<file path="config.mk">
export PLATFORM = ihp-sg13g2
export DESIGN_NAME = ob_mk_cnt_ctrl
export DESIGN_NICKNAME = d
export VERILOG_FILES = /design/src/rtl/ob_mk_cnt_ctrl.sv
export SDC_FILE = /design/constraint.sdc
export NUM_CORES = 1
export LEC_CHECK = 0
export BUFFER_PORTS_ARGS = -buffer_cell sg13g2_buf_4
export CAP_MARGIN = 20
export CORE_ASPECT_RATIO = 0.9
export CORE_MARGIN = 20
export CORE_UTILIZATION = 39
export CTS_BUF_LIST = sg13g2_buf_8
export DETAILED_ROUTE_END_ITERATION = 8
export GPL_ROUTABILITY_DRIVEN = 0
export PLACE_DENSITY = 0.64
export SLEW_MARGIN = 10
export SYNTH_ARGS = -nofsm -noshare
export SYNTH_HDL_FRONTEND = slang
export SYNTH_SLANG_ARGS = --single-unit
</file>
<file path="constraint.sdc">
create_clock -name clk -period 1.37 [get_ports clk]
set_clock_uncertainty 0.05 [all_clocks]
set_input_delay 0.137 -clock clk [delete_from_list [all_inputs] [get_ports clk]]
set_output_delay 0.137 -clock clk [all_outputs]
set_load 0.005 [all_outputs]
</file>
<file path="src/rtl/ob_mk_cnt_ctrl.sv">
`default_nettype none
// ============================================================================
// Module   : ob_mk_cnt_ctrl
// Purpose  : Sequencer around the market-table quantity counter. Takes a
//            depth query, fires one counter start pulse, freezes table
//            updates while the count runs, latches the accumulated quantity
//            and returns it with a "target reachable" flag over a
//            valid/accept handshake.
// Options  : OB_MK_CNT_CTRL_TIMEOUT_EN - abort a WAIT that lasts TIMEOUT_N
//            cycles and respond with rsp_err=1.
// Revision : 1.0 - initial release
// ============================================================================
module ob_mk_cnt_ctrl #(
  parameter int QTY_W     = 16,
  parameter int ACC_W     = 24
`ifdef OB_MK_CNT_CTRL_TIMEOUT_EN
  ,
  parameter int TIMEOUT_N = 64
`endif
) (
  input  logic             clk,
  input  logic             rst_n,
  input  logic             req_vld,
  input  logic [QTY_W-1:0] req_quantity,
  output logic             req_rdy,
  output logic             cnt_cmd_vld,
  input  logic             cnt_busy,
  input  logic [ACC_W-1:0] cnt_rsp_quantity,
  output logic             tbl_lock,
  output logic             rsp_vld,
  input  logic             rsp_accept,
  output logic [ACC_W-1:0] rsp_quantity,
  output logic             rsp_ok,
  output logic             rsp_err,
  output logic             busy
);

  localparam logic [1:0] c_IDLE  = 2'd0;
  localparam logic [1:0] c_ISSUE = 2'd1;
  localparam logic [1:0] c_WAIT  = 2'd2;
  localparam logic [1:0] c_RSP   = 2'd3;

  logic [1:0]       r_state;
  logic [1:0]       w_state_nxt;
  logic [QTY_W-1:0] r_target;
  logic [ACC_W-1:0] r_rsp_quantity;
  logic             r_rsp_ok;
  logic [ACC_W-1:0] w_target_ext;
  logic             w_cnt_done;
  logic             w_timeout;

  // Target is unsigned, so widening is a plain zero-extension.
  assign w_target_ext = ACC_W'(r_target);
  // Counter reports its final stage as the first non-busy cycle in WAIT.
  assign w_cnt_done   = (r_state == c_WAIT) && !cnt_busy;

`ifdef OB_MK_CNT_CTRL_TIMEOUT_EN
  localparam int               c_CNT_W    = $clog2(TIMEOUT_N + 1);
  localparam logic [c_CNT_W-1:0] c_TMO_LAST = c_CNT_W'(TIMEOUT_N - 1);

  logic [c_CNT_W-1:0] r_wait_cnt;
  logic               r_rsp_err;

  // Count WAIT cycles; cleared in ISSUE so every WAIT starts from zero.
  always_ff @(posedge clk or negedge rst_n) begin
    if (!rst_n) begin
      r_wait_cnt <= '0;
    end else if (r_state == c_ISSUE) begin
      r_wait_cnt <= '0;
    end else if (r_state == c_WAIT && r_wait_cnt != c_TMO_LAST) begin
      r_wait_cnt <= r_wait_cnt + 1'b1;
    end
  end

  // Abort on the TIMEOUT_N-th WAIT cycle if the counter is still busy.
  assign w_timeout = (r_state == c_WAIT) && cnt_busy && (r_wait_cnt == c_TMO_LAST);

  // Error flag: cleared by a normal completion, set by an abort.
  always_ff @(posedge clk or negedge rst_n) begin
    if (!rst_n) begin
      r_rsp_err <= 1'b0;
    end else if (w_cnt_done) begin
      r_rsp_err <= 1'b0;
    end else if (w_timeout) begin
      r_rsp_err <= 1'b1;
    end
  end

  assign rsp_err = r_rsp_err;
`else
  assign w_timeout = 1'b0;
  assign rsp_err   = 1'b0;
`endif

  // State register.
  always_ff @(posedge clk or negedge rst_n) begin
    if (!rst_n) begin
      r_state <= c_IDLE;
    end else begin
      r_state <= w_state_nxt;
    end
  end

  // Next-state logic.
  always_comb begin
    w_state_nxt = r_state;
    case (r_state)
      c_IDLE:  if (req_vld) w_state_nxt = c_ISSUE;
      c_ISSUE: w_state_nxt = c_WAIT;
      c_WAIT:  if (w_cnt_done || w_timeout) w_state_nxt = c_RSP;
      c_RSP:   if (rsp_accept) w_state_nxt = c_IDLE;
      default: w_state_nxt = c_IDLE;
    endcase
  end

  // Outputs are pure state decodes so no request input reaches them combinationally.
  always_comb begin
    req_rdy     = (r_state == c_IDLE);
    cnt_cmd_vld = (r_state == c_ISSUE);
    tbl_lock    = (r_state == c_ISSUE) || (r_state == c_WAIT);
    rsp_vld     = (r_state == c_RSP);
    busy        = (r_state != c_IDLE);
  end

  // Query target and response data; response is held until the next count finishes.
  always_ff @(posedge clk or negedge rst_n) begin
    if (!rst_n) begin
      r_target       <= '0;
      r_rsp_quantity <= '0;
      r_rsp_ok       <= 1'b0;
    end else begin
      if (r_state == c_IDLE && req_vld) begin
        r_target <= req_quantity;
      end
      if (w_cnt_done) begin
        r_rsp_quantity <= cnt_rsp_quantity;
        r_rsp_ok       <= (cnt_rsp_quantity >= w_target_ext);
      end else if (w_timeout) begin
        r_rsp_quantity <= '0;
        r_rsp_ok       <= 1'b0;
      end
    end
  end

  assign rsp_quantity = r_rsp_quantity;
  assign rsp_ok       = r_rsp_ok;

endmodule
`default_nettype wire
</file>
<file path="ihp-sg13g2_excerpts/config.mk">
# From ihp-sg13g2/config.mk (excerpt)
# The design's config.mk overrides what is set with ?=.
export DONT_USE_CELLS += \
sg13g2_lgcp_1 \
sg13g2_sighold \
sg13g2_slgcp_1 \
sg13g2_dfrbp_2
export CORE_MARGIN ?= 17.5
export PLACE_DENSITY ?= 0.65
export MIN_ROUTING_LAYER    ?= Metal2
export MAX_ROUTING_LAYER    ?= Metal5
</file>
<file path="ihp-sg13g2_excerpts/tech.lef">
# From ihp-sg13g2/lef/sg13g2_tech.lef (excerpt)
LAYER Metal2
  TYPE ROUTING ;
  DIRECTION VERTICAL ;
  PITCH 0.48 ;
  WIDTH 0.20 ;
END Metal2
LAYER Metal3
  TYPE ROUTING ;
  DIRECTION HORIZONTAL ;
  PITCH 0.42 ;
  WIDTH 0.20 ;
END Metal3
LAYER Metal4
  TYPE ROUTING ;
  DIRECTION VERTICAL ;
  PITCH 0.48 ;
  WIDTH 0.20 ;
END Metal4
LAYER Metal5
  TYPE ROUTING ;
  DIRECTION HORIZONTAL ;
  PITCH 0.42 ;
  WIDTH 0.20 ;
END Metal5
# From ihp-sg13g2/lef/sg13g2_stdcell.lef (excerpt)
SITE CoreSite
  CLASS CORE ;
  SIZE 0.48 BY 3.78 ;
END CoreSite
</file>
<file path="ihp-sg13g2_excerpts/setRC.tcl">
# From ihp-sg13g2/setRC.tcl (excerpt)
# kohm/um and pF/um, for estimates until the routed wires are extracted.
set_layer_rc -layer Metal2 -resistance 2.53519E-03 -capacitance 1.69121E-04
set_layer_rc -layer Metal3 -resistance 1.54329E-03 -capacitance 1.82832E-04
set_layer_rc -layer Metal4 -resistance 6.31424E-04 -capacitance 1.66454E-04
set_layer_rc -layer Metal5 -resistance 6.84051E-04 -capacitance 8.57431E-05
set_wire_rc -signal -resistance 2.07259E-03 -capacitance 1.73072E-04
set_wire_rc -clock -resistance 2.48603E-03 -capacitance 1.44812E-04
</file>
<file path="ihp-sg13g2_excerpts/cells.lib">
/* Parts of the Liberty data used for synthesis and timing (excerpt, values as in the source).
   Cells: for some kinds of gate, the type with the most total area after synthesis of run 1. Some
   cells of the worst setup path after synthesis of run 1 are included. Delay tables are given for
   some arcs of that path, cut to the rows and columns near its slews and loads. Of an arc's
   conditions, only those that set its delay on the path are kept. Further tables are examples, with
   their first few index points only. Everything else is left out. */
/* ihp-sg13g2/lib/sg13g2_stdcell_typ_1p20V_25C.lib */
library (sg13g2_stdcell_typ_1p20V_25C) {
  delay_model : table_lookup;
  capacitive_load_unit (1,pf);
  leakage_power_unit : "1pW";
  time_unit : "1ns";
  voltage_unit : "1V";
  input_threshold_pct_fall : 50;
  input_threshold_pct_rise : 50;
  nom_temperature : 25;
  nom_voltage : 1.2;
  output_threshold_pct_fall : 50;
  output_threshold_pct_rise : 50;
  slew_lower_threshold_pct_fall : 20;
  slew_lower_threshold_pct_rise : 20;
  slew_upper_threshold_pct_fall : 80;
  slew_upper_threshold_pct_rise : 80;
  operating_conditions (sg13g2_stdcell_typ_1p20V_25C) {
    process : 1;
    temperature : 25;
    voltage : 1.2;
  }
  lu_table_template (TIMING_DELAY_7x7ds1) {
    variable_1 : input_net_transition;
    variable_2 : total_output_net_capacitance;
  }
  power_lut_template (passive_POWER_7x1ds1) {
    variable_1 : input_transition_time;
  }
  cell (sg13g2_dfrbpq_1) {
    area : 48.9888;
    cell_leakage_power : 510.516;
    pin (Q) {
      direction : "output";
      function : "IQ";
      max_capacitance : 0.3;
      timing () {
        related_pin : "CLK";
        timing_sense : non_unate;
        timing_type : rising_edge;
        cell_rise (TIMING_DELAY_7x7ds1) {
          index_1 ("0.0186, 0.0966");
          index_2 ("0.001, 0.0234, 0.039");
          values ( \
            "0.156312, 0.221556, 0.264872", \
            "0.193883, 0.259702, 0.303134" \
          );
        }
      }
    }
    pin (CLK) {
      direction : "input";
      capacitance : 0.00276968;
      rise_capacitance : 0.00296935;
      fall_capacitance : 0.00253673;
      internal_power () {
        rise_power (passive_POWER_7x1ds1) {
          index_1 ("0.0186, 0.0966, 0.174");
          values ( \
            "0.0110468, 0.0106605, 0.0106869" \
          );
        }
      }
    }
    pin (D) {
      direction : "input";
      capacitance : 0.00141962;
      rise_capacitance : 0.00140953;
      fall_capacitance : 0.00142972;
    }
    pin (RESET_B) {
      direction : "input";
      capacitance : 0.00508666;
      rise_capacitance : 0.00509659;
      fall_capacitance : 0.00507838;
    }
    ff (IQ,IQN) {
      clear : "RESET_B'";
      clocked_on : "CLK";
      next_state : "D";
    }
  }
  cell (sg13g2_mux2_1) {
    area : 18.144;
    cell_leakage_power : 246.339;
    pin (X) {
      direction : "output";
      function : "(!S*A0)+(S*A1)";
      max_capacitance : 0.3;
      timing () {
        related_pin : "S";
        timing_sense : negative_unate;
        timing_type : combinational;
        when : "(A0 * !A1)";
        cell_fall (TIMING_DELAY_7x7ds1) {
          index_1 ("0.0966, 0.174");
          index_2 ("0.001, 0.0234, 0.039");
          values ( \
            "0.171992, 0.237997, 0.274246", \
            "0.193266, 0.259153, 0.295551" \
          );
        }
      }
    }
    pin (A0) {
      direction : "input";
      capacitance : 0.00278055;
      rise_capacitance : 0.00282301;
      fall_capacitance : 0.00273808;
    }
    pin (A1) {
      direction : "input";
      capacitance : 0.00288461;
      rise_capacitance : 0.0029269;
      fall_capacitance : 0.00284232;
    }
    pin (S) {
      direction : "input";
      capacitance : 0.00505031;
      rise_capacitance : 0.00509659;
      fall_capacitance : 0.00500403;
    }
  }
  cell (sg13g2_nand2b_1) {
    area : 9.072;
    cell_leakage_power : 128.618;
    pin (Y) {
      direction : "output";
      function : "!(!A_N*B)";
      max_capacitance : 0.3;
      timing () {
        related_pin : "B";
        timing_sense : negative_unate;
        timing_type : combinational;
        cell_fall (TIMING_DELAY_7x7ds1) {
          index_1 ("0.0186, 0.0966");
          index_2 ("0.001, 0.0234");
          values ( \
            "0.0378554, 0.132506", \
            "0.0611691, 0.167966" \
          );
        }
      }
    }
    pin (A_N) {
      direction : "input";
      capacitance : 0.00224218;
      rise_capacitance : 0.0022721;
      fall_capacitance : 0.00221226;
    }
    pin (B) {
      direction : "input";
      capacitance : 0.00302537;
      rise_capacitance : 0.00314371;
      fall_capacitance : 0.00290704;
    }
  }
  cell (sg13g2_nor2_2) {
    area : 10.8864;
    pin (Y) {
      direction : "output";
      function : "!(A+B)";
      max_capacitance : 0.3;
      timing () {
        related_pin : "B";
        timing_sense : negative_unate;
        timing_type : combinational;
        cell_rise (TIMING_DELAY_7x7ds1) {
          index_1 ("0.0186, 0.0966, 0.174");
          index_2 ("0.0234, 0.039");
          values ( \
            "0.0993172, 0.144975", \
            "0.133242, 0.179925", \
            "0.161613, 0.212425" \
          );
        }
      }
    }
    pin (A) {
      direction : "input";
      capacitance : 0.00580332;
      rise_capacitance : 0.0057576;
      fall_capacitance : 0.00584904;
    }
    pin (B) {
      direction : "input";
      capacitance : 0.00560432;
      rise_capacitance : 0.00575112;
      fall_capacitance : 0.00545751;
    }
  }
  cell (sg13g2_nor2b_1) {
    area : 9.072;
    cell_leakage_power : 130.258;
    pin (Y) {
      direction : "output";
      function : "!(A+!B_N)";
      max_capacitance : 0.3;
    }
    pin (A) {
      direction : "input";
      capacitance : 0.00292348;
      rise_capacitance : 0.00299738;
      fall_capacitance : 0.00284958;
    }
    pin (B_N) {
      direction : "input";
      capacitance : 0.00226593;
      rise_capacitance : 0.00229613;
      fall_capacitance : 0.00223574;
    }
  }
}
</file>
## After elaboration in Yosys (flattened, before gate mapping)

Index checks and enable logic that the tools add are counted.

- Register bits after elaboration: 43
- Input port bits: 45

- Muxes and demuxes: 6
- Eq/ne operators: 6
- Reductions and logical operators: 7
- Magnitude comparators: 1

Operators by type and width:

| cell | count |
|---|---|
| $ge 24x16->1 | 1 |
| $mux 24 | 1 |
| $pmux 2 s4 | 1 |
| $mux 2 | 3 |
| $eq 2x2->1 const B | 2 |
| $ne 2x2->1 const B | 2 |
| $reduce_and 3->1 | 1 |
| $eq 2x1->1 const B | 1 |
| $logic_and 1x1->1 | 2 |
| $logic_not 2->1 | 1 |
| $ne 2x1->1 const B | 1 |
| $reduce_bool 2->1 | 1 |
| $logic_not 1->1 | 1 |
| $logic_or 1x1->1 | 1 |
| $mux 1 | 1 |

## Longest topological paths before layout

Gate-level depths: netlist of run 1.

- Depth in word-level cells: 4
- Depth in mapped cells: 6
- Gate-level depth less buffers: 6

## Worst setup path after synthesis of run 1

OpenSTA, ideal clock, no wires.

- Kind: flip-flop to flip-flop
- From: reg r_state[1]
- To: reg r_rsp_quantity[0], in the netlist rsp_quantity[0]
- Setup time: 0.122 ns
- Path buffers: 1
- Slack: 0.393 ns
- Stages on the path, launching flop included: 5
- Data arrival time: 0.805 ns
- Clock period less this slack: 0.977 ns
- Cells stage by stage: dfrbpq_1 > nand2b_1 > nor2_2 > buf_2 > mux2_1

- Cells in the longest elaborated chain, start to end: 2

Ends and longest elaborated chain:

| element | RTL line | RTL |
|---|---|---|
| start: declaration | 43 | `logic [1:0] r_state;` |
| start signal: assignment | 98 | `r_state <= c_IDLE;` |
| start signal: assignment | 100 | `r_state <= w_state_nxt;` |
| $eq 2x2->1 | 55 | `assign w_cnt_done = (r_state == c_WAIT) && !cnt_busy;` |
| $logic_and 1x1->1 | 55 |  |
| end signal: assignment | 136 | `r_rsp_quantity <= cnt_rsp_quantity;` |
| end: declaration | 46 | `logic [ACC_W-1:0] r_rsp_quantity;` |

No other way between the ends.
A chain may end at the register's enable or synchronous reset.

## Final worst setup path of run 1

- From: reg r_state[1]
- To: reg r_rsp_quantity[16], in the netlist rsp_quantity[16]

The elaborated chain is that of the path after synthesis.

## Use of the excerpt's cells after synthesis of run 1

Cells by type:

| cell type | count | area (µm²) |
|---|---|---|
| dfrbpq_1 | 43 | 2106.5 |
| mux2_1 | 40 | 725.8 |
| nor2b_1 | 12 | 108.9 |
| nand2b_1 | 9 | 81.6 |
| nor2_2 | 1 | 10.9 |
| other types (20) | 55 | 515.3 |
| total | 160 | 3548.9 |

## Cell delays on the worst setup path before layout of run 1

OpenSTA, ideal clock, no wires.

- Kind: flip-flop to flip-flop
- Launch clock arrival: 0.0000 ns

Arcs:

| cell type | pins | edge in and out | input transition (ns) | fanout | load (pF) | arc delay (ns) | output arrival (ns) |
|---|---|---|---|---|---|---|---|
| dfrbpq_1 | CLK to Q | rise to rise | 0.0000 | 6 | 0.0192 | 0.2003 | 0.2003 |
| nand2b_1 | B to Y | rise to fall | 0.0871 | 2 | 0.0085 | 0.0936 | 0.2939 |
| nor2_2 | B to Y | fall to rise | 0.0684 | 8 | 0.0316 | 0.1453 | 0.4392 |
| buf_2 | A to X | rise to rise | 0.1494 | 10 | 0.0510 | 0.1881 | 0.6273 |
| mux2_1 | S to X | rise to fall | 0.1136 | 1 | 0.0014 | 0.1779 | 0.8052 |

- Data arrival time: 0.8052 ns
- Data required time: 1.1983 ns
- Slack: 0.3931 ns

==> results.sh, run 1 <==
export IMPL_cts_max_path_buffers=2
export IMPL_stdcell_count=258
export IMPL_yosys_warnings=1
export IMPL_powerDensity_nw_per_um2=1030
export IMPL_syn_instance_count=160
export IMPL_wl_metal3_mm=3.81
export IMPL_ys_types=25
export IMPL_post_route_period_util=0.804
export IMPL_slew_headroom=0.903
export IMPL_syn_cell_area_um2=3550
export IMPL_cts_sink_count=43
export IMPL_grt_max_degree=9
export IMPL_die_w_um=141
export IMPL_postRouteAntennaNets=0
export IMPL_rows=23
export IMPL_dieArea_um2=18300
export IMPL_finalHoldViolations=0
export IMPL_ir_drop_mv=14.4
export IMPL_p_seq_frac=0.545
export IMPL_cts_tree="built"
export IMPL_endpoint_kind="flop"
export IMPL_power_leakage_nw=275
export IMPL_via_per_inst=5.50
export IMPL_finalMaxSlewViolations=0
export IMPL_fin_util=0.569
export IMPL_syn_nets=205
export IMPL_grt_pass1_vias=1676
export IMPL_vias=1420
export IMPL_power_switching_mw=1.04
export IMPL_clkTransAtPathRegs_ns=0.03
export IMPL_drc=0
export IMPL_h_tree_depth=3
export IMPL_fmax_mhz=908
export IMPL_totalWireLength_mm=7.34
export IMPL_cts_setup_buffers=0
export IMPL_grt_setup_unrepaired="false"
export IMPL_grt_pass1_wl_mm=11.4
export IMPL_whs_ns=0.0644
export IMPL_wire_per_inst_um=28.4
export IMPL_ys_ff_latch=43
export IMPL_routed_wl_metal4_um=3
export IMPL_well_tap_count=0
export IMPL_layout_area_overhead_vs_synth_pct=39.8
export IMPL_grtUsageTotal=0.0584
export IMPL_dp_cells=244
export IMPL_combinationalPowerShare=0.296
export IMPL_layout_nets=300
export IMPL_cts_root_buf="buf_8"
export IMPL_fin_crit_ns=1.10
export IMPL_power_total_mw=5.11
export IMPL_path_max_fanout=7
export IMPL_cts_resized=0
export IMPL_path_class="reg -> reg"
export IMPL_internal_power_mw=4.08
export IMPL_n_antenna_cell=0
export IMPL_fill_cells=471
export IMPL_required_ns=1.37
export IMPL_cp_arrival_ns=1.11
export IMPL_tns_ns=0
export IMPL_drv_fanout=0
export IMPL_start_util=0.407
export IMPL_worstHoldPathType="in -> reg"
export IMPL_metal2_length_mm=3.52
export IMPL_hpwl_mm=6.14
export IMPL_cts_hold_buf=0
export IMPL_drive_gt1_frac=0.345
export IMPL_switching_share=0.203
export IMPL_grt_antenna_before_repair=0
export IMPL_setup_viol=0
export IMPL_r2r_slack_ns=0.27
export IMPL_first_pass_iters=4
export IMPL_synth_area_per_cell_um2=22.2
export IMPL_crit_path_start_kind="flop"
export IMPL_io_buffers=74
export IMPL_clockPowerShare=0.159
export IMPL_worst_pin_slew_ns=0.244
export IMPL_ios=76
export IMPL_grt_overflow_total=0
export IMPL_insertion_delay_ns=0.17
export IMPL_cts_buffers=9
export IMPL_drv_cap=0
export IMPL_drt_iter0_markers=60
export IMPL_core_area_um2=8720
export IMPL_synth_seq_area_share=0.594
export IMPL_outcome="completed"
export IMPL_die_h_um=131
-- metal layers --
| layer | up-vias | track usage | share of wire |
|---|---|---|---|
| Metal3 | 2 | 0.107 | 0.52 |
| Metal2 | 626 | 0.128 | 0.48 |
| Metal5 | - | 0 | 0 |
| Metal4 | 0 | 0 | 0.00041 |
| Metal1 | 792 | - | - |
-- power by group through the flow --
| stage | Clock, mW | Combinational [mW] | Sequential [mW] |
|---|---|---|---|
| floorplan | 0 | 0.777 | 2.74 |
| global placement | 0 | 1.53 | 2.81 |
| detailed placement | 0 | 1.54 | 2.82 |
| CTS | 0.834 | 1.55 | 2.80 |
| global route | 0.877 | 1.66 | 2.85 |
| finish | 0.812 | 1.51 | 2.79 |
-- placed cells by master, fill, tap and decap left out, drive strengths merged --
| master | count |
|---|---|
| nor4 | 3 |
| or2 | 2 |
| and2 | 1 |
| inv | 14 |
| nor2 | 7 |
| xnor2 | 2 |
| or3 | 1 |
| nand2b | 9 |
| a22oi | 1 |
| tielo | 1 |
| nor2b | 12 |
| nor3 | 2 |
| o21ai | 7 |
| a221oi | 3 |
| dfrbpq | 43 |
| xor2 | 2 |
| nand2 | 1 |
| a21o | 1 |
| mux2 | 40 |
| nand4 | 2 |
| a21oi | 7 |
| buf | 97 |
-- worst paths after layout --
kind,startpoint,endpoint,cells past startpoint
setup / recovery,r_state[1]$_DFFE_PN0P_,rsp_quantity[16]$_DFFE_PN0P_,4
hold / removal,rsp_accept,r_state[1]$_DFFE_PN0P_,2
setup reg to reg,r_state[1]$_DFFE_PN0P_,rsp_quantity[16]$_DFFE_PN0P_,4
hold reg to reg,r_target[13]$_DFFE_PN0P_,r_target[13]$_DFFE_PN0P_,1
max in group asynchronous,rst_n,rsp_quantity[16]$_DFFE_PN0P_,3
min in group asynchronous,rst_n,rsp_quantity[10]$_DFFE_PN0P_,1
-- synth_stat cells --
master	n	area share
nor2_2	1	0.0031
or3_1	1	0.0036
a21oi_1	7	0.018
a21o_1	1	0.0036
buf_2	2	0.0051
xor2_1	2	0.0082
nor2_1	6	0.012
inv_1	9	0.014
tielo	1	0.0020
nand2b_1	9	0.023
xnor2_1	2	0.0082
dfrbpq_1	43	0.59
nor3_1	2	0.0051
nor2b_1	12	0.031
mux2_1	40	0.20
nor4_1	3	0.0092
a221oi_1	3	0.012
or2_1	2	0.0051
and2_1	1	0.0026
buf_4	1	0.0041
buf_1	1	0.0020
o21ai_1	7	0.018
a22oi_1	1	0.0031
nand2_2	1	0.0031
nand4_1	2	0.0061
-- stage by stage --
stage | cell area, um2 | worst slack (ns)
6_report | 4960 | 0.269
5_1_grt | 4960 | 0.179
4_1_cts | 4960 | 0.257
3_5_place_dp | 4720 | 0.261
2_1_floorplan | 3550 | 0.393
3_3_place_gp | 4720 | 0.290
-- worst max-delay path, stage by stage, from the launching register on --
cell,delay (ns)
dfrbpq_1,0.23
nand2b_1,0.11
nor2_2,0.17
buf_1,0.22
mux2_1,0.20
-- final cells by class --
class / instances / area [um2] / share of cell area
sequential: 43 / 2110 / 0.425
timing repair buffer: 88 / 1210 / 0.244
clock inverter: 5 / 27.2 / 0.00549
multi-input combinational: 103 / 1350 / 0.271
tie: 1 / 7.26 / 0.00146
inverter: 9 / 49.0 / 0.00988
clock buffer: 9 / 212 / 0.0428
-- logic make-up after synthesis --
group | count (synthesis) | synth area share
flip-flops | 43 | 0.594
multiplexers | 40 | 0.205
AND/OR/NAND/NOR | 40 | 0.104
AO/OA/AOI/OAI | 19 | 0.0547
buffers and inverters | 13 | 0.0251
XOR/XNOR | 4 | 0.0164
other | 1 | 0.00205
-- registers in the layout (all words and copies together), names as in the netlist --
signal / count
r_target: 16
r_state: 2
rsp_ok: 1
rsp_quantity: 24
No activity file was read; power rests on OpenSTA's default activity.
==> inputs of run 2 (changes only) <==
- clock period: 1.37 -> 1.1 ns (I/O delays scaled with it)
==> run 2 against run 1 <==
Against the previous run:
- total power grew 25%
- sequential power grew 24%
- maximum frequency grew 6.7%
- cell area grew 0.48%
- routed wire length shrank 5.0%
- critical path type unchanged
- largest cell class unchanged
- largest power group unchanged
- highest routed layer unchanged
==> results.sh, run 2 (synthesis results as in run 1) <==
export IMPL_crit_family="simple AND/OR/NAND/NOR gates"
export IMPL_clkTransAtPathRegs_ns=0.03
export IMPL_crit_slowest_cell="dfrbpq_1"
export IMPL_fin_crit_ns=1.03
export IMPL_combinationalPowerShare=0.299
export IMPL_dieArea_um2=18300
export IMPL_path_buf_inv=0
export IMPL_p_seq_frac=0.542
export IMPL_die_h_um=131
export IMPL_power_leakage_nw=277
export IMPL_largest_reg_flops=24
export IMPL_grt_max_degree=9
export IMPL_worstHoldPathType="in -> reg"
export IMPL_ios=76
export IMPL_io_buffers=74
export IMPL_ir_drop_mv=9.48
export IMPL_required_ns=1.11
export IMPL_placed_area_um2=4740
export IMPL_power_total_mw=6.37
export IMPL_final_common_cell="buf_4"
export IMPL_die_w_um=141
export IMPL_core_area_um2=8720
export IMPL_path_max_fanout=3
export IMPL_wl_metal3_mm=3.62
export IMPL_drc=0
export IMPL_hpwl_mm=5.85
export IMPL_critical_path_max_stage_delay_ns=0.20
export IMPL_totalWireLength_mm=6.97
export IMPL_drv_fanout=0
export IMPL_routed_wl_metal4_um=52
export IMPL_cts_setup_buffers=0
export IMPL_fmax_mhz=969
export IMPL_cts_sink_count=43
export IMPL_slew_headroom=0.909
export IMPL_layout_nets=301
export IMPL_tns_ns=0
export IMPL_grt_overflow_total=0
export IMPL_grt_antenna_before_repair=0
export IMPL_h_tree_depth=3
export IMPL_cts_max_path_buffers=2
export IMPL_crit_path_start_kind="flop"
export IMPL_finalHoldViolations=0
export IMPL_path_class="reg -> reg"
export IMPL_insertion_delay_ns=0.17
export IMPL_outcome="completed"
export IMPL_fin_area_um2=4980
export IMPL_well_tap_count=0
export IMPL_finalMaxSlewViolations=0
export IMPL_fin_util=0.571
export IMPL_cp_cell_sequence="xor2_1 -> nor4_1 -> nand4_1 -> o21ai_1 -> a21o_1"
export IMPL_final_cell_mix="buf_4 (76), dfrbpq_1 (43), mux2_1 (40), inv_1 (14), nor2b_1 (12)"
export IMPL_cts_resized=0
export IMPL_grtUsageTotal=0.0546
export IMPL_via_per_inst=5.47
export IMPL_cts_buffers=9
export IMPL_rows=23
export IMPL_grt_pass1_wl_mm=10.6
export IMPL_metal2_length_mm=3.30
export IMPL_finalWorstSetupSlack_ns=0.0681
export IMPL_setup_viol=0
export IMPL_drv_cap=0
export IMPL_powerDensity_nw_per_um2=1280
export IMPL_switching_share=0.200
export IMPL_place_ws_ns=0.0689
export IMPL_wire_per_inst_um=26.9
export IMPL_drive_gt1_frac=0.355
export IMPL_cp_arrival_ns=1.04
export IMPL_post_route_period_util=0.938
export IMPL_worst_pin_slew_ns=0.229
export IMPL_start_util=0.407
export IMPL_vias=1416
export IMPL_power_switching_mw=1.27
export IMPL_postRouteAntennaNets=0
export IMPL_endpoint_kind="flop"
export IMPL_grt_pass1_vias=1613
export IMPL_layout_area_overhead_vs_synth_pct=40.4
export IMPL_cts_tree="built"
export IMPL_cts_root_buf="buf_8"
export IMPL_cts_hold_buf=0
export IMPL_top_layer_used="Metal4"
export IMPL_grt_setup_unrepaired="false"
export IMPL_first_pass_iters=4
export IMPL_internal_power_mw=5.10
export IMPL_clockPowerShare=0.159
export IMPL_drt_iter0_markers=38
export IMPL_n_antenna_cell=0
-- run 2: cell types whose count changed in the layout (fill, tap and decap cells not counted) --
cell   change
buf_1      -2
buf_2      +1
buf_4      +2
-- run 2: layout make-up --
class / count / area [um2]
Inverter: 9 / 49.0
Sequential cell: 43 / 2110
Tie cell: 1 / 7.26
Multi-Input combinational cell: 103 / 1350
Clock buffer: 9 / 212
Timing Repair Buffer: 89 / 1240
Fill cell: 464 / 3740
Clock inverter: 5 / 27.2
-- run 2: through the flow --
step | instances | hold WS (ns)
2_1_floorplan | 160 | 0.135
3_3_place_gp | 245 | 0.218
3_5_place_dp | 245 | 0.215
4_1_cts | 259 | 0.0325
5_1_grt | 259 | 0.0280
6_report | 259 | 0.0394
-- run 2: power by group through the flow --
| stage | Clock (mW) | Combinational, mW | Sequential [mW] |
|---|---|---|---|
| after floorplan | 0 | 0.968 | 3.41 |
| after global placement | 0 | 1.94 | 3.48 |
| after detailed placement | 0 | 1.94 | 3.48 |
| after CTS | 1.04 | 1.95 | 3.47 |
| after global routing | 1.10 | 2.08 | 3.52 |
| final | 1.01 | 1.91 | 3.45 |
-- run 2: worst paths after layout --
check / cells after the start / end / from / slack [ns]
worst max-delay path: 5 / rsp_ok$_DFFE_PN0P_ / r_target[11]$_DFFE_PN0P_ / 0.07
worst max register to register: 5 / rsp_ok$_DFFE_PN0P_ / r_target[11]$_DFFE_PN0P_ / 0.07
min in group asynchronous: 1 / rsp_quantity[11]$_DFFE_PN0P_ / rst_n / 0.08
worst min-delay path: 2 / r_state[1]$_DFFE_PN0P_ / rsp_accept / 0.04
worst min register to register: 1 / rsp_quantity[14]$_DFFE_PN0P_ / rsp_quantity[14]$_DFFE_PN0P_ / 0.27
max in group asynchronous: 3 / r_target[7]$_DFFE_PN0P_ / rst_n / 0.58
-- run 2: worst reg2reg max path: cells and delay by family (launching register included) --
family	cells	stage delay, ns
and+or+nand+nor	2	0.33
AOI/OAI and AO/OA	2	0.23
xor gates and xnor gates	1	0.11
DFF	1	0.20
-- run 2: metal layers --
layer	track usage	vias up
Metal1	-	786
Metal3	0.0988	11
Metal5	0	-
Metal2	0.122	619
Metal4	0	0
==> inputs of run 3 (changes only) <==
- CTS_BUF_LIST: sg13g2_buf_8 -> not set
==> run 3 against run 2 <==
Against the previous run:
- sequential share of layout area fell by 0.74 points
- clock power is 35% lower
- first-iteration DRC count rose by 21%
- cell area rose by 1.8%
- die area unchanged
- utilization increased by 1.0 points
- register-to-register slack about the same
- final cell count is 3.9% higher
- combinational power is essentially flat
- via count up 3.2%
- critical path type unchanged
- largest power group unchanged
==> results.sh, run 3 (synthesis results as in run 1) <==
export IMPL_final_cell_mix="buf_4 (85), dfrbpq_1 (43), mux2_1 (40), inv_1 (14)"
export IMPL_vias=1462
export IMPL_insertion_delay_ns=0.22
export IMPL_largest_reg_flops=24
export IMPL_grtUsageTotal=0.0545
export IMPL_power_leakage_nw=273
export IMPL_fmax_mhz=962
export IMPL_finalWorstSetupSlack_ns=0.0602
export IMPL_cts_root_buf="buf_4"
export IMPL_path_class="reg -> reg"
export IMPL_start_util=0.407
export IMPL_grt_pass1_vias=1609
export IMPL_core_area_um2=8720
export IMPL_cts_buffers=9
export IMPL_setup_viol=0
export IMPL_powerDensity_nw_per_um2=1190
export IMPL_r2r_slack_ns=0.06
export IMPL_dieArea_um2=18300
export IMPL_fin_area_um2=5070
export IMPL_slew_headroom=0.909
export IMPL_first_pass_iters=4
export IMPL_crit_slowest_cell="dfrbpq_1"
export IMPL_r2r_cells=5
export IMPL_placed_area_um2=4740
export IMPL_worstReg2RegStart="r_target[11]$_DFFE_PN0P_"
export IMPL_place_ws_ns=0.0689
export IMPL_totalWireLength_mm=7.22
export IMPL_reg2reg_to="rsp_ok$_DFFE_PN0P_"
export IMPL_drt_iter0_markers=46
export IMPL_tns_ns=0
export IMPL_clkTransAtPathRegs_ns=0.05
export IMPL_hpwl_mm=5.85
export IMPL_critical_path_max_stage_delay_ns=0.20
export IMPL_via_per_inst=5.43
export IMPL_ir_drop_mv=9.50
export IMPL_fin_crit_ns=1.04
export IMPL_drive_gt1_frac=0.349
export IMPL_drv_cap=0
export IMPL_cp_cell_sequence="xor2_1 -> nor4_1 -> nand4_1 -> o21ai_1 -> a21o_1"
export IMPL_finalMaxSlewViolations=0
export IMPL_grt_overflow_total=0
export IMPL_grt_max_degree=9
export IMPL_ios=76
export IMPL_grt_pass1_wl_mm=10.6
export IMPL_cts_sink_count=43
export IMPL_finalHoldViolations=0
export IMPL_cts_max_path_buffers=2
export IMPL_fill_cells=455
export IMPL_h_tree_depth=3
export IMPL_postRouteAntennaNets=0
export IMPL_wire_per_inst_um=26.8
export IMPL_path_max_fanout=3
export IMPL_well_tap_count=0
export IMPL_drv_fanout=0
export IMPL_outcome="completed"
export IMPL_grt_antenna_before_repair=0
export IMPL_layout_nets=311
export IMPL_rows=23
export IMPL_crit_path_start_kind="flop"
export IMPL_worstHoldPathType="in -> async"
export IMPL_post_route_period_util=0.945
export IMPL_cp_arrival_ns=1.10
export IMPL_fin_util=0.582
export IMPL_worst_pin_slew_ns=0.228
export IMPL_required_ns=1.16
export IMPL_final_common_cell="buf_4"
export IMPL_cts_setup_buffers=0
export IMPL_endpoint_kind="flop"
export IMPL_layout_area_overhead_vs_synth_pct=42.9
export IMPL_drc=0
export IMPL_cts_tree="built"
export IMPL_die_h_um=131
export IMPL_n_antenna_cell=0
export IMPL_die_w_um=141
export IMPL_power_total_mw=6.05
export IMPL_io_buffers=74
[run 3: cell type report]
class	count	area, um2	share of cell area
clock buffer	9	131	0.0258
clock inverter	5	27.2	0.00536
inverter	9	49.0	0.00966
multi-input combinational	103	1350	0.267
sequential	43	2110	0.415
tie	1	7.26	0.00143
timing repair buffer	99	1400	0.276
[run 3: how the worst max path moves through the flow]
stage / to / from / slack (ns)
final: rsp_ok$_DFFE_PN0P_ / r_target[11]$_DFFE_PN0P_ / 0.06
after global routing: rsp_ok$_DFFE_PN0P_ / r_target[5]$_DFFE_PN0P_ / -0.01
after CTS: rsp_ok$_DFFE_PN0P_ / r_target[6]$_DFFE_PN0P_ / 0.06
after detailed placement: rsp_ok$_DFFE_PN0P_ / cnt_rsp_quantity[4] / 0.07
after global placement: rsp_ok$_DFFE_PN0P_ / cnt_rsp_quantity[2] / 0.08
after floorplan: rsp_quantity[0]$_DFFE_PN0P_ / r_state[1]$_DFFE_PN0P_ / 0.12
[run 3: power breakdown]
group	internal (mW)	total [mW]	switching [mW]
Sequential	3.15	3.45	0.299
Clock	0.314	0.657	0.342
Combinational	1.35	1.94	0.596
Total	4.81	6.05	1.24
[run 3: per-stage QoR]
step / instances / hold slack [ns]
after global placement: 245 / 0.218
after floorplan: 160 / 0.135
after global routing: 269 / 0.000596
final: 269 / 0.0217
after CTS: 260 / 0.00726
after detailed placement: 245 / 0.215
[run 3: critical path: cells and delay by family (launching register included)]
| kind | cells | cell delay (ns) |
|---|---|---|
| AO/OA/AOI/OAI | 2 | 0.23 |
| flip-flops | 1 | 0.20 |
| AND/OR/NAND/NOR | 2 | 0.33 |
| XOR/XNOR | 1 | 0.11 |
[run 3: per-layer routing]
metal,wire (um),vias up,part of all wire,global-route usage
Metal5,0,-,0,0
Metal4,63,0,0.0087,0
Metal3,3660,10,0.51,0.0984
Metal2,3500,647,0.48,0.122
Metal1,-,805,-,-
[run 3: what timing repair did]
item / CTS / global route
gates resized for setup: 0 / 2
hold endpoints to repair: 1 / 9
hold buffers: 1 / 9
endpoints found under the setup margin: 0 / 1
